`src/rtl/pp_prefix_adder.sv`:
```
// Pipelined Kogge-Stone adder/subtractor with a valid/ready stream.
// pg stage, registered prefix-tree groups, then a sum/carry-out stage.
`timescale 1ns/1ps
module pp_prefix_adder #(
    parameter int WIDTH      = 16,
    parameter int PIPE_EVERY = 2
) (
    input  logic             clk,
    input  logic             rst_n,
    input  logic             in_valid,
    output logic             in_ready,
    input  logic [WIDTH-1:0] a,
    input  logic [WIDTH-1:0] b,
    input  logic             cin,
    input  logic             sub,
    output logic             out_valid,
    input  logic             out_ready,
    output logic [WIDTH-1:0] sum,
    output logic             cout
);
    localparam int LOG2W = $clog2(WIDTH);
    localparam int NSTG  = (LOG2W + PIPE_EVERY - 1) / PIPE_EVERY;

    // Position 0 of every pg vector is the carry-in (bit -1); bit i sits at i+1.
    logic             adv;
    logic [WIDTH-1:0] bx;
    logic             c0;
    logic [WIDTH:0]   g0;
    logic [WIDTH:0]   p0;
    logic             sv [0:NSTG];
    logic [WIDTH:0]   sg [0:NSTG];
    logic [WIDTH:0]   sp [0:NSTG];
    logic [WIDTH-1:0] so [0:NSTG];
    logic [WIDTH-1:0] sum_d;
    logic             cout_d;

    assign adv      = !out_valid || out_ready;
    assign in_ready = adv;

    assign bx = sub ? ~b : b;
    assign c0 = sub | cin;
    assign g0 = {a & bx, c0};
    assign p0 = {a ^ bx, 1'b0};

    // Stage 0: capture per-bit generate/propagate on an input transfer
    always_ff @(posedge clk or negedge rst_n) begin
        if (!rst_n) begin
            sv[0] <= 1'b0;
            sg[0] <= '0;
            sp[0] <= '0;
            so[0] <= '0;
        end else if (adv) begin
            sv[0] <= in_valid;
            if (in_valid) begin
                sg[0] <= g0;
                sp[0] <= p0;
                so[0] <= a ^ bx;
            end
        end
    end

    for (genvar k = 0; k < LOG2W; k++) begin : lv
        localparam int SPAN = 1 << k;
        logic [WIDTH:0] gi;
        logic [WIDTH:0] pi;
        logic [WIDTH:0] go;
        logic [WIDTH:0] po;
        if (k % PIPE_EVERY == 0) begin : g_reg
            assign gi = sg[k / PIPE_EVERY];
            assign pi = sp[k / PIPE_EVERY];
        end else begin : g_chain
            assign gi = lv[k-1].go;
            assign pi = lv[k-1].po;
        end
        for (genvar j = 0; j <= WIDTH; j++) begin : bt
            if (j >= SPAN) begin : g_dot
                assign go[j] = gi[j] | (pi[j] & gi[j-SPAN]);
                assign po[j] = pi[j] & pi[j-SPAN];
            end else begin : g_pass
                assign go[j] = gi[j];
                assign po[j] = pi[j];
            end
        end
    end

    for (genvar r = 1; r <= NSTG; r++) begin : st
        localparam int END = (r * PIPE_EVERY < LOG2W) ? r * PIPE_EVERY : LOG2W;
        localparam int LV  = END - 1;
        // Register the result of one group of prefix levels
        always_ff @(posedge clk or negedge rst_n) begin
            if (!rst_n) begin
                sv[r] <= 1'b0;
                sg[r] <= '0;
                sp[r] <= '0;
                so[r] <= '0;
            end else if (adv) begin
                sv[r] <= sv[r-1];
                if (sv[r-1]) begin
                    sg[r] <= lv[LV].go;
                    sp[r] <= lv[LV].po;
                    so[r] <= so[r-1];
                end
            end
        end
    end

    // With the carry-in as an extra position the top group can fall one
    // span short of it; its propagate then still reaches down to c0.
    assign sum_d  = so[NSTG] ^ sg[NSTG][WIDTH-1:0];
    assign cout_d = sg[NSTG][WIDTH] | (sp[NSTG][WIDTH] & sg[NSTG][0]);

    // Output stage: sum and carry-out, held while the sink stalls
    always_ff @(posedge clk or negedge rst_n) begin
        if (!rst_n) begin
            out_valid <= 1'b0;
            sum       <= '0;
            cout      <= 1'b0;
        end else if (adv) begin
            out_valid <= sv[NSTG];
            if (sv[NSTG]) begin
                sum  <= sum_d;
                cout <= cout_d;
            end
        end
    end
endmodule

```
`config.mk`:
```
export PLATFORM = ihp-sg13g2
export DESIGN_NAME = pp_prefix_adder
export DESIGN_NICKNAME = d
export VERILOG_FILES = /design/src/rtl/pp_prefix_adder.sv
export SDC_FILE = /design/constraint.sdc
export NUM_CORES = 1
export LEC_CHECK = 0
export BUFFER_PORTS_ARGS = -buffer_cell sg13g2_buf_4
export CAP_MARGIN = 40
export CORE_UTILIZATION = 52
export DETAILED_ROUTE_END_ITERATION = 7
export PLACE_DENSITY = 0.74
export SYNTH_ARGS = -nofsm -noshare
export SYNTH_HDL_FRONTEND = slang
export SYNTH_SLANG_ARGS = --single-unit
```
`constraint.sdc`:
```
create_clock -name clk -period 2.6 [get_ports clk]
set_input_delay 0.78 -clock clk [delete_from_list [all_inputs] [get_ports clk]]
set_output_delay 0.78 -clock clk [all_outputs]
set_load 0.01 [all_outputs]
```
`ihp-sg13g2_excerpts/config.mk`:
```
# From ihp-sg13g2/config.mk (excerpt)
# A value set with ?= is a default, which the design's own settings replace.
export DONT_USE_CELLS += \
sg13g2_lgcp_1 \
sg13g2_sighold \
sg13g2_slgcp_1 \
sg13g2_dfrbp_2
export CORE_MARGIN ?= 17.5
export PLACE_DENSITY ?= 0.65
export MIN_ROUTING_LAYER    ?= Metal2
export MAX_ROUTING_LAYER    ?= Metal5
```
`ihp-sg13g2_excerpts/tech.lef`:
```
# From ihp-sg13g2/lef/sg13g2_tech.lef (excerpt)
LAYER Metal2
  TYPE ROUTING ;
  DIRECTION VERTICAL ;
  PITCH 0.48 ;
  WIDTH 0.20 ;
END Metal2
LAYER Metal3
  TYPE ROUTING ;
  DIRECTION HORIZONTAL ;
  PITCH 0.42 ;
  WIDTH 0.20 ;
END Metal3
LAYER Metal4
  TYPE ROUTING ;
  DIRECTION VERTICAL ;
  PITCH 0.48 ;
  WIDTH 0.20 ;
END Metal4
LAYER Metal5
  TYPE ROUTING ;
  DIRECTION HORIZONTAL ;
  PITCH 0.42 ;
  WIDTH 0.20 ;
END Metal5
# From ihp-sg13g2/lef/sg13g2_stdcell.lef (excerpt)
SITE CoreSite
  CLASS CORE ;
  SIZE 0.48 BY 3.78 ;
END CoreSite
```
`ihp-sg13g2_excerpts/setRC.tcl`:
```
# From ihp-sg13g2/setRC.tcl (excerpt)
# kohm/um and pF/um, for estimates until the routed wires are extracted.
set_layer_rc -layer Metal2 -resistance 2.53519E-03 -capacitance 1.69121E-04
set_layer_rc -layer Metal3 -resistance 1.54329E-03 -capacitance 1.82832E-04
set_layer_rc -layer Metal4 -resistance 6.31424E-04 -capacitance 1.66454E-04
set_layer_rc -layer Metal5 -resistance 6.84051E-04 -capacitance 8.57431E-05
set_wire_rc -signal -resistance 2.07259E-03 -capacitance 1.73072E-04
set_wire_rc -clock -resistance 2.48603E-03 -capacitance 1.44812E-04
```
`ihp-sg13g2_excerpts/cells.lib`:
```
/* An excerpt, not the whole library; the values are those that the flow read. Cells: for some kinds
   of gate, the type with the most instances after synthesis of the first run. Some cells of the
   worst setup path after synthesis of the first run are included. Delay tables are given for some
   arcs of that path, cut to the rows and columns near its slews and loads. Other cells, attributes
   and tables are omitted. */
/* ihp-sg13g2/lib/sg13g2_stdcell_typ_1p20V_25C.lib */
library (sg13g2_stdcell_typ_1p20V_25C) {
  delay_model : table_lookup;
  capacitive_load_unit (1,pf);
  leakage_power_unit : "1pW";
  time_unit : "1ns";
  voltage_unit : "1V";
  nom_temperature : 25;
  nom_voltage : 1.2;
  operating_conditions (sg13g2_stdcell_typ_1p20V_25C) {
    process : 1;
    temperature : 25;
    voltage : 1.2;
  }
  lu_table_template (TIMING_DELAY_7x7ds1) {
    variable_1 : input_net_transition;
    variable_2 : total_output_net_capacitance;
  }
  cell (sg13g2_buf_8) {
    area : 23.5872;
    pin (X) {
      direction : "output";
      function : "A";
      timing () {
        related_pin : "A";
        timing_sense : positive_unate;
        timing_type : combinational;
        cell_rise (TIMING_DELAY_7x7ds1) {
          index_1 ("0.0186, 0.0966, 0.174");
          index_2 ("0.001, 0.1872");
          values ( \
            "0.0558704, 0.128711", \
            "0.0936785, 0.167695", \
            "0.118276, 0.194256" \
          );
        }
      }
    }
    pin (A) {
      direction : "input";
      capacitance : 0.00856578;
    }
  }
  cell (sg13g2_dfrbpq_1) {
    area : 48.9888;
    cell_leakage_power : 510.516;
    pin (Q) {
      direction : "output";
      function : "IQ";
    }
    pin (CLK) {
      direction : "input";
      capacitance : 0.00276968;
    }
    pin (D) {
      direction : "input";
      capacitance : 0.00141962;
    }
    pin (RESET_B) {
      direction : "input";
      capacitance : 0.00508666;
    }
    ff (IQ,IQN) {
      clear : "RESET_B'";
      clocked_on : "CLK";
      next_state : "D";
    }
  }
  cell (sg13g2_inv_8) {
    area : 18.144;
    pin (Y) {
      direction : "output";
      function : "!(A)";
      timing () {
        related_pin : "A";
        timing_sense : negative_unate;
        timing_type : combinational;
        cell_fall (TIMING_DELAY_7x7ds1) {
          index_1 ("0.0186, 0.0966");
          index_2 ("0.001, 0.1872");
          values ( \
            "0.0159371, 0.0723144", \
            "0.0310848, 0.117886" \
          );
        }
      }
    }
    pin (A) {
      direction : "input";
      capacitance : 0.0224507;
    }
  }
  cell (sg13g2_mux2_1) {
    area : 18.144;
    cell_leakage_power : 246.339;
    pin (X) {
      direction : "output";
      function : "(!S*A0)+(S*A1)";
    }
    pin (A0) {
      direction : "input";
      capacitance : 0.00278055;
    }
    pin (A1) {
      direction : "input";
      capacitance : 0.00288461;
    }
    pin (S) {
      direction : "input";
      capacitance : 0.00505031;
    }
  }
  cell (sg13g2_nor2b_2) {
    area : 12.7008;
    pin (Y) {
      direction : "output";
      function : "!(A+!B_N)";
      timing () {
        related_pin : "A";
        timing_sense : negative_unate;
        timing_type : combinational;
        cell_rise (TIMING_DELAY_7x7ds1) {
          index_1 ("0.0186, 0.0966");
          index_2 ("0.001, 0.0468, 0.078");
          values ( \
            "0.0307219, 0.166918, 0.257092", \
            "0.0513053, 0.202243, 0.292557" \
          );
        }
      }
    }
    pin (A) {
      direction : "input";
      capacitance : 0.00567165;
    }
    pin (B_N) {
      direction : "input";
      capacitance : 0.00268047;
    }
  }
  cell (sg13g2_o21ai_1) {
    area : 9.072;
    cell_leakage_power : 126.64;
    pin (Y) {
      direction : "output";
      function : "!((A1+A2)*B1)";
    }
    pin (A1) {
      direction : "input";
      capacitance : 0.00337155;
    }
    pin (A2) {
      direction : "input";
      capacitance : 0.0033406;
    }
    pin (B1) {
      direction : "input";
      capacitance : 0.00320963;
    }
  }
  cell (sg13g2_xor2_1) {
    area : 14.5152;
    cell_leakage_power : 184.817;
    pin (X) {
      direction : "output";
      function : "(A^B)";
    }
    pin (A) {
      direction : "input";
      capacitance : 0.00574527;
    }
    pin (B) {
      direction : "input";
      capacitance : 0.00513561;
    }
  }
}
```
* Cells and area after synthesis of the first run, for the excerpt's cell types
Instances and area:
- dfrbpq_1 | number 134, area 6564.5 µm²
- mux2_1 | number 101, area 1832.5 µm²
- o21ai_1 | number 41, area 372.0 µm²
- xor2_1 | number 30, area 435.5 µm²
- buf_8 | number 12, area 283.0 µm²
- inv_8 | number 1, area 18.1 µm²
- nor2b_2 | number 1, area 12.7 µm²
- types not in the excerpt (21) | number 162, area 1594.7 µm²
- total | number 482, area 11113.0 µm²

* Cell delays on the worst setup path before layout of the first run
Ideal clock, no wire load.
Start of the path: path type input to output, arrival at the input port 0.7800 ns
Arc by arc:
- nor2b_2 | arc A -> Y, edge in and out fall -> rise, slew at the input 0.0000 ns, output load 0.0087 pF, arc delay 0.0482 ns
- buf_8 | arc A -> X, edge in and out rise -> rise, slew at the input 0.0552 ns, output load 0.0416 pF, arc delay 0.0896 ns
- inv_8 | arc A -> Y, edge in and out rise -> fall, slew at the input 0.0355 ns, output load 0.0415 pF, arc delay 0.0329 ns
End of the path: arrival time 0.9506 ns, data required time 1.8200 ns, setup slack 0.8694 ns

==> results.py, run 1 <==
metrics = {
    "logic_synthesis": {
        "yosysWarningCount": 1,
        "yosys_most_used_dff": "dfrbpq_1",
        "synth_seq_cells": 134,
        "ys_types": 28,
        "synth.avg_cell_area_um2": 23.1,
        "syn_area_um2": 11100,
        "syn_nets": 520,
        "ys_seq_area_frac": 0.591,
        "synth_cells": 482,
    },
    "clock_network": {
        "cts_tree": "built",
        "ctsResizeCount": 0,
        "clk_pin_slew_ps": 20,
        "cts_sinks": 134,
        "clockRootBuffer": "buf_8",
        "postCtsHoldBufs": 0,
        "cts_setup_buffers": 0,
        "clockBufferDepth": 3,
        "cts_htree_levels": 5,
        "cts_inserted_buffers": 49,
        "clk_latency_ps": 360,
    },
    "power": {
        "p_int_mw": 6.86,
        "power.switching_mw": 1.83,
        "max-vdd-ir-drop_v": 0.00650,
        "p_leak_nw": 587,
        "seq_power_share": 0.512,
        "sw_frac_of_total": 0.211,
        "p_clk_frac": 0.296,
        "share_comb_of_total_power": 0.192,
        "power.density_nw_per_um2": 645,
    },
    "hold_path": {
        "min-delay-start": "sg[16]$_DFFE_PN0P_",
        "min_path_type": "flip-flop to flip-flop",
    },
    "routing": {
        "drtAntennaViolNets": 0,
        "drt-pass1-iter-count": 4,
        "drtIter0Drc": 166,
        "via_per_inst": 6.19,
        "routed_wl_mm": 17.7,
        "wl_per_cell_um": 28.3,
        "drc": 0,
        "via_count": 3878,
    },
    "worst_setup_path": {
        "worstPathArrival_ps": 1210,
        "cp_max_fo": 8,
        "critPathRequiredTime_ps": 1820,
        "r2r_start": "out_valid$_DFFE_PN0P_",
        "worstSetupPathType": "primary input to output port",
        "crit_path_end_kind": "output port",
        "cp-startpoint": "out_ready",
        "worstSetupStartpointType": "primary input",
    },
    "cells_and_area": {
        "nets": 660,
        "diodes": 0,
        "areaGrowthSynthToFinish_pct": 21.3,
        "drive_gt1_frac": 0.182,
        "fin_util": 0.643,
        "finalInstanceArea_um2": 13500,
        "final_cells": 626,
    },
    "timing": {
        "fin_crit_sh": 0.764,
        "drv_fanout": 1,
        "setup_tns_ps": 0,
        "setup_viol_count_final": 0,
        "fin_worst_skew_ps": 6.00,
        "setup_ws_ps": 613,
        "rsz0062_at_grt": "false",
        "hold_viol_final": 0,
        "report.final.slew_viol_count": 0,
        "clock.fmax_ghz": 0.503,
        "min_period_ps": 1990,
        "relSlewSlack": 0.887,
        "tightest_slew_ps": 284,
    },
    "floorplan": {
        "fp.coreArea_um2": 21000,
        "num_rows": 38,
        "start_util": 0.530,
        "io_pins": 57,
        "dieArea_um2": 32800,
        "fp.dieW_um": 181,
        "die_y_um": 181,
        "tapCellCount": 0,
    },
    "global_routing": {
        "gr-usage-metal2": 0.179,
        "grt.busiest_layer": "Metal2",
        "use_metal3": 0.124,
        "grt_pass1_vias": 4262,
        "gr-total-overflow": 0,
        "grt_max_degree": 17,
        "grtUsagemetal4": 0.000547,
        "grt_usage": 0.0744,
        "antenna_found_initial": 0,
        "grt_pass1_wl_mm": 28.0,
    },
    "placement": {
        "portBuffers": 56,
        "dpl.hpwl_mm": 13.3,
        "placedCellCount": 571,
        "post_dp_cell_area_um2": 11900,
        "gp_congestion": 0.489,
        "place_ws_ps": 584,
    },
    "flow_run": {
        "maxCapViolations": 0,
    },
    "status": {
        "outcome": "complete, but fails checks",
        "violations": "fanout limit",
    },
}
[routing by layer]
metal | vias up | share of wire | wire [um]
Metal3 | 39 | 0.47 | 8320
Metal5 | - | 0 | 0
Metal1 | 2102 | - | -
Metal4 | 0 | 0.0092 | 163
Metal2 | 1737 | 0.52 | 9230
[worst paths after layout]
path | to | slack (ps) | cells past startpoint
max | in_ready | 610 | 4
min | sg[16]$_DFFE_PN0P_ | 290 | 2
max reg2reg | lv[0].gi[1]$_DFFE_PN0P_ | 1190 | 6
min reg2reg | sg[16]$_DFFE_PN0P_ | 290 | 2
max in group asynchronous | lv[2].gi[12]$_DFFE_PN0P_ | 1430 | 3
min in group asynchronous | so[21]$_DFFE_PN0P_ | 620 | 1
[power groups by stage]
stage | clock network [mW] | logic, mW | registers (mW)
floorplan | 0 | 1.31 | 4.33
global placement | 0 | 1.63 | 4.47
detailed placement | 0 | 1.66 | 4.49
CTS | 2.58 | 1.68 | 4.47
global route | 2.68 | 1.82 | 4.55
finish | 2.57 | 1.67 | 4.45
[stage by stage]
stage / hold WS [ps] / power [mW]
floorplan: 267 / 5.64
global placement: 289 / 6.10
detailed placement: 285 / 6.15
CTS: 291 / 8.73
global route: 317 / 9.05
finish: 289 / 8.69
[state kept, by name, summed over array words and instances, names as in the netlist]
register and flops:
cout 1, lv.gi 34, lv.pi 13, out_valid 1, sg 17, so 48
sp 1, sum 16, sv 3
[kinds of logic after synthesis]
family | count (synthesis) | share of synthesized area
buffers and inverters | 43 | 0.0464
multiplexers | 101 | 0.165
AND/OR/NAND/NOR | 68 | 0.0553
flip-flops | 134 | 0.591
XOR/XNOR | 48 | 0.0627
AO/OA/AOI/OAI | 88 | 0.0800
[placed cells by master (no fill, tap or decap), drive strengths merged]
cell type  count
xor2          30
nand3          1
dfrbpq       134
a22oi          4
nor2b          1
nor4          14
nand2b         2
nand2         23
and2           2
and3           4
or2            1
nand4          2
a21o          20
o21ai         41
mux2         101
a221oi         2
inv           27
nor3           4
xnor2         18
a21oi         21
buf          160
nor2          14
[critical path: stages]
cell	delay [ps]
buf_4	60
nor2b_2	220
inv_8	60
buf_4	80
[final cells by class]
cell class                 instances  area, um2
multi-input combinational        305       4030
timing repair buffer             111       1220
clock buffer                      49       1500
sequential                       134       6560
clock inverter                     6       32.7
inverter                          21        127
fill                             952       7480
[cells in the mapped netlist (12+ instances only)]
master	n	area [um2]
a21o_1	20	254
a21oi_1	21	191
buf_8	12	283
dfrbpq_1	134	6560
inv_1	20	109
mux2_1	101	1830
nand2_1	20	145
nor2_1	12	87.1
nor4_1	14	152
o21ai_1	41	372
xnor2_1	18	261
xor2_1	30	435
Note: power is estimated with default switching activity, not from simulation.
==> inputs of run 2 (changes only) <==
--- a/config.mk
+++ b/config.mk
@@ -9,7 +9,7 @@
 export CAP_MARGIN = 40
 export CORE_UTILIZATION = 52
 export DETAILED_ROUTE_END_ITERATION = 7
-export PLACE_DENSITY = 0.74
+export PLACE_DENSITY = 0.77
 export SYNTH_ARGS = -nofsm -noshare
 export SYNTH_HDL_FRONTEND = slang
 export SYNTH_SLANG_ARGS = --single-unit
==> constraint.sdc (replaced) <==
create_clock -name clk -period 1.69 [get_ports clk]
set_input_delay 0.507 -clock clk [delete_from_list [all_inputs] [get_ports clk]]
set_output_delay 0.507 -clock clk [all_outputs]
set_load 0.01 [all_outputs]
==> run 2 against run 1 <==
  * The run still ends with fanout limit unresolved
  * Sequential power is 54% higher
  * First-iteration DRC count is 4.8% lower
  * Highest routed layer unchanged
  * Worst hold slack better by 6.3 ps
==> results.py, run 2 (synthesis results as in run 1) <==
metrics = {
    "routing": {
        "drtIter0Drc": 158,
        "routed_wl_mm": 17.4,
        "drtAntennaViolNets": 0,
        "wl_metal2_mm": 9.15,
        "wl_metal3_mm": 7.97,
        "top_layer": "Metal4",
        "wl_per_cell_um": 27.7,
        "drc": 0,
        "metal4_length_um": 318,
        "drt-pass1-iter-count": 4,
        "via_count": 3901,
        "via_per_inst": 6.20,
    },
    "worst_setup_path": {
        "path_cells": "nor2b_2 -> inv_8 -> buf_4",
        "cpLargestDelayFamily": "simple AND/OR/NAND/NOR gates",
        "path_buf_inv": 2,
        "slowest_delay_ps": 240,
        "worstSetupStartpointType": "flip-flop",
        "worstSetupPathType": "flip-flop to output port",
        "critPathRequiredTime_ps": 1180,
        "cp_slowest_cell": "nor2b_2",
        "crit_cells": 3,
        "reg2reg_depth": 5,
        "crit_path_end_kind": "output port",
        "cp_max_fo": 6,
        "worstPathArrival_ps": 930,
    },
    "status": {
        "violations": "fanout limit",
        "outcome": "complete, but fails checks",
    },
    "timing": {
        "clock.fmax_ghz": 0.694,
        "drv_fanout": 1,
        "setup_tns_ps": 0,
        "fin_crit_sh": 0.853,
        "hold_viol_final": 0,
        "min_period_ps": 1440,
        "fin_worst_skew_ps": 8.44,
        "relSlewSlack": 0.898,
        "rsz0062_at_grt": "false",
        "report.final.slew_viol_count": 0,
        "tightest_slew_ps": 255,
        "setup_viol_count_final": 0,
        "fin_hold_ws_ps": 295,
    },
    "hold_path": {
        "min_path_type": "flip-flop to flip-flop",
        "holdPathStages": 2,
    },
    "floorplan": {
        "dieArea_um2": 32800,
        "die_y_um": 181,
        "num_rows": 38,
        "fp.dieW_um": 181,
        "io_pins": 57,
        "start_util": 0.530,
        "tapCellCount": 0,
        "fp.coreArea_um2": 21000,
    },
    "clock_network": {
        "cts_htree_levels": 5,
        "clk_pin_slew_ps": 20,
        "cts_setup_buffers": 0,
        "clockBufferDepth": 3,
        "cts_sinks": 134,
        "cts_inserted_buffers": 49,
        "postCtsHoldBufs": 0,
        "ctsResizeCount": 0,
        "cts_tree": "built",
        "clockRootBuffer": "buf_8",
        "clk_latency_ps": 360,
    },
    "cells_and_area": {
        "final_common_cell": "dfrbpq_1",
        "fin_util": 0.645,
        "largest_reg_flops": 48,
        "nets": 663,
        "regMostFlops": "so",
        "areaGrowthSynthToFinish_pct": 21.7,
        "final_cell_mix": "dfrbpq_1, mux2_1, buf_4",
        "diodes": 0,
        "drive_gt1_frac": 0.197,
    },
    "placement": {
        "portBuffers": 56,
        "dpl.hpwl_mm": 13.1,
        "gp_congestion": 0.487,
    },
    "global_routing": {
        "grt_usage": 0.0749,
        "grt_max_degree": 17,
        "grt_pass1_vias": 4363,
        "gr-total-overflow": 0,
        "grt_pass1_wl_mm": 28.4,
        "antenna_found_initial": 0,
    },
    "power": {
        "p_leak_nw": 585,
        "power.density_nw_per_um2": 989,
        "max-vdd-ir-drop_v": 0.0157,
    },
    "flow_run": {
        "maxCapViolations": 0,
    },
}
## run 2: final cells by class
type | instances | area (um2)
fill | 941 | 7440
sequential | 134 | 6560
multi-input combinational | 305 | 4030
clock buffer | 49 | 1500
timing repair buffer | 114 | 1260
inverter | 21 | 127
clock inverter | 6 | 32.7
## run 2: worst min-delay path, stage by stage (launching register included)
cell	delay, ps
dfrbpq_1	180
o21ai_1	40
o21ai_1	40
## run 2: where the power goes
group / internal, mW / switching (mW) / total (mW)
logic: 1.57 / 1.01 / 2.58
registers: 6.18 / 0.684 / 6.86
clock network: 2.81 / 1.12 / 3.93
total: 10.6 / 2.81 / 13.4
## run 2: through the flow
stage,area (um2),setup WS (ps),total power [mW],std cells
floorplan,11100,505,8.68,482
global placement,12000,252,9.39,574
detailed placement,12000,197,9.47,574
CTS,13500,215,13.4,629
global route,13500,174,14.0,629
finish,13500,249,13.4,629
## run 2: worst paths after layout
| path | startpoint | endpoint | slack [ps] |
|---|---|---|---|
| worst max-delay path | out_valid$_DFFE_PN0P_ | in_ready | 250 |
| worst min-delay path | sg[16]$_DFFE_PN0P_ | sg[16]$_DFFE_PN0P_ | 290 |
| worst min register to register | sg[16]$_DFFE_PN0P_ | sg[16]$_DFFE_PN0P_ | 290 |
| max in group asynchronous | rst_n | so[23]$_DFFE_PN0P_ | 840 |
| min in group asynchronous | rst_n | so[17]$_DFFE_PN0P_ | 350 |
| worst max register to register | out_valid$_DFFE_PN0P_ | lv[0].gi[2]$_DFFE_PN0P_ | 550 |
## run 2: layer usage
layer | vias to the layer above | GRT usage
Metal1 | 2095 | -
Metal2 | 1751 | 0.184
Metal3 | 55 | 0.122
Metal4 | 0 | 0.000957
Metal5 | - | 0
==> inputs of run 3 (changes only) <==
--- a/config.mk
+++ b/config.mk
@@ -10,6 +10,7 @@
 export CORE_UTILIZATION = 52
 export DETAILED_ROUTE_END_ITERATION = 7
 export PLACE_DENSITY = 0.77
+export RECOVER_POWER = 50
 export SYNTH_ARGS = -nofsm -noshare
 export SYNTH_HDL_FRONTEND = slang
 export SYNTH_SLANG_ARGS = --single-unit
==> run 3 against run 2 <==
  * The run still ends with fanout limit unresolved
  * Final cell count is the same
  * Sequential share of layout area grew 0.098 points
  * Core utilization shrank 0.13 points
  * Sequential cell count is the same
  * Sequential power is essentially flat
  * Non-clock buffer count is the same
  * Combinational power is essentially flat
  * Routed wire length is essentially flat
  * Setup slack gained 10 ps
  * Critical endpoint unchanged
  * Highest routed layer unchanged
==> results.py, run 3 (synthesis results as in run 1) <==
metrics = {
    "timing": {
        "setup_viol_count_final": 0,
        "report.final.slew_viol_count": 0,
        "tightest_slew_ps": 417,
        "drv_fanout": 1,
        "fin_worst_skew_ps": 8.36,
        "min_period_ps": 1430,
        "rsz0062_at_grt": "false",
        "hold_viol_final": 0,
        "relSlewSlack": 0.834,
        "clock.fmax_ghz": 0.699,
        "setup_tns_ps": 0,
        "fin_crit_sh": 0.846,
    },
    "worst_setup_path": {
        "critPathRequiredTime_ps": 1180,
        "path_cells": "nor2b_2 -> inv_8 -> buf_4",
        "r2r_slack_ps": 420,
        "path_buf_inv": 2,
        "worstSetupPathType": "flip-flop to output port",
        "cp_max_fo": 6,
        "cpLargestDelayFamily": "simple AND/OR/NAND/NOR gates",
        "cp_slowest_cell": "nor2b_2",
        "crit_path_end_kind": "output port",
        "slowest_delay_ps": 230,
        "worstSetupStartpointType": "flip-flop",
        "worstPathArrival_ps": 920,
    },
    "clock_network": {
        "clk_pin_slew_ps": 20,
        "clockRootBuffer": "buf_8",
        "ctsResizeCount": 0,
        "cts_setup_buffers": 0,
        "postCtsHoldBufs": 0,
        "clockBufferDepth": 3,
        "cts_tree": "built",
        "cts_htree_levels": 5,
        "cts_sinks": 134,
        "clk_latency_ps": 370,
        "cts_inserted_buffers": 49,
    },
    "power": {
        "p_leak_nw": 585,
        "power.density_nw_per_um2": 991,
        "max-vdd-ir-drop_v": 0.0157,
    },
    "placement": {
        "portBuffers": 56,
        "placedCellCount": 574,
        "dpl.hpwl_mm": 13.1,
        "gp_congestion": 0.487,
    },
    "global_routing": {
        "grt_pass1_vias": 4363,
        "grt_usage": 0.0749,
        "gr-total-overflow": 0,
        "antenna_found_initial": 0,
        "grt_pass1_wl_mm": 28.4,
        "grt_max_degree": 17,
    },
    "floorplan": {
        "fp.coreArea_um2": 21000,
        "tapCellCount": 0,
        "io_pins": 57,
        "dieArea_um2": 32800,
        "fp.dieW_um": 181,
        "num_rows": 38,
        "die_y_um": 181,
        "start_util": 0.530,
    },
    "cells_and_area": {
        "final_cell_mix": "dfrbpq_1, mux2_1, buf_4",
        "drive_gt1_frac": 0.183,
        "final_cells": 629,
        "regMostFlops": "so",
        "nets": 663,
        "largest_reg_flops": 48,
        "diodes": 0,
        "areaGrowthSynthToFinish_pct": 21.4,
        "final_common_cell": "dfrbpq_1",
        "regArea_um2": 6560,
        "fill_cells": 949,
        "multi_input_area_um2": 4020,
    },
    "routing": {
        "via_per_inst": 6.21,
        "drtAntennaViolNets": 0,
        "drc": 0,
        "drtIter0Drc": 156,
        "wl_per_cell_um": 27.7,
        "via_count": 3905,
        "routed_wl_mm": 17.4,
        "drt-pass1-iter-count": 4,
    },
    "status": {
        "violations": "fanout limit",
        "outcome": "complete, but fails checks",
    },
    "flow_run": {
        "maxCapViolations": 0,
    },
    "hold_path": {
        "min_path_type": "flip-flop to flip-flop",
    },
}
==> run 3: changes by cell type in the layout (fill, tap and decap cells not counted) <==
cell     before  now
nor2_2        2    0
buf_4        57   56
nor2_1       12   14
buf_2        11    6
buf_1        46   52
nand2_2       3    2
nand2_1      20   21
==> run 3: area by class of cell <==
cell class / count / share of cell area
sequential: 134 / 0.486
multi-input combinational: 305 / 0.298
clock buffer: 49 / 0.111
timing repair buffer: 114 / 0.0922
inverter: 21 / 0.00941
clock inverter: 6 / 0.00242
==> run 3: metrics by stage <==
step           total power, mW  hold WS, ps  cell area (um2)  utilization  setup slack [ps]
4_1_cts                   13.4          294            13500        0.645               215
3_5_place_dp              9.47          288            12000        0.572               197
5_1_grt                   13.9          293            13500        0.644               196
2_1_floorplan             8.68          267            11100            -               505
6_report                  13.4          293            13500        0.644               259
3_3_place_gp              9.39          285            12000        0.572               252
==> run 3: worst reg2reg max path, stage by stage, from the launching register on <==
cell and delay (ps):
dfrbpq_1 170, nor2b_2 140, nor2_1 350, buf_1 280
mux2_1 210
==> run 3: metal layers <==
metal	global-route usage	up-vias	wire [um]
Metal1	-	2100	-
Metal2	0.184	1751	9210
Metal3	0.122	54	7970
Metal4	0.000957	0	261
Metal5	0	-	0
==> run 3: worst paths after layout <==
path | from | to | depth (start not counted)
max | out_valid$_DFFE_PN0P_ | in_ready | 3
min reg2reg | sg[16]$_DFFE_PN0P_ | sg[16]$_DFFE_PN0P_ | 2
max in group asynchronous | rst_n | so[42]$_DFFE_PN0P_ | 3
max reg2reg | out_valid$_DFFE_PN0P_ | so[3]$_DFFE_PN0P_ | 4
min | sg[16]$_DFFE_PN0P_ | sg[16]$_DFFE_PN0P_ | 2
min in group asynchronous | rst_n | so[17]$_DFFE_PN0P_ | 1
==> run 3: power by group <==
part | switching [mW] | internal [mW] | total (mW)
Combinational | 1.01 | 1.57 | 2.57
Clock | 1.12 | 2.81 | 3.93
Sequential | 0.685 | 6.18 | 6.86
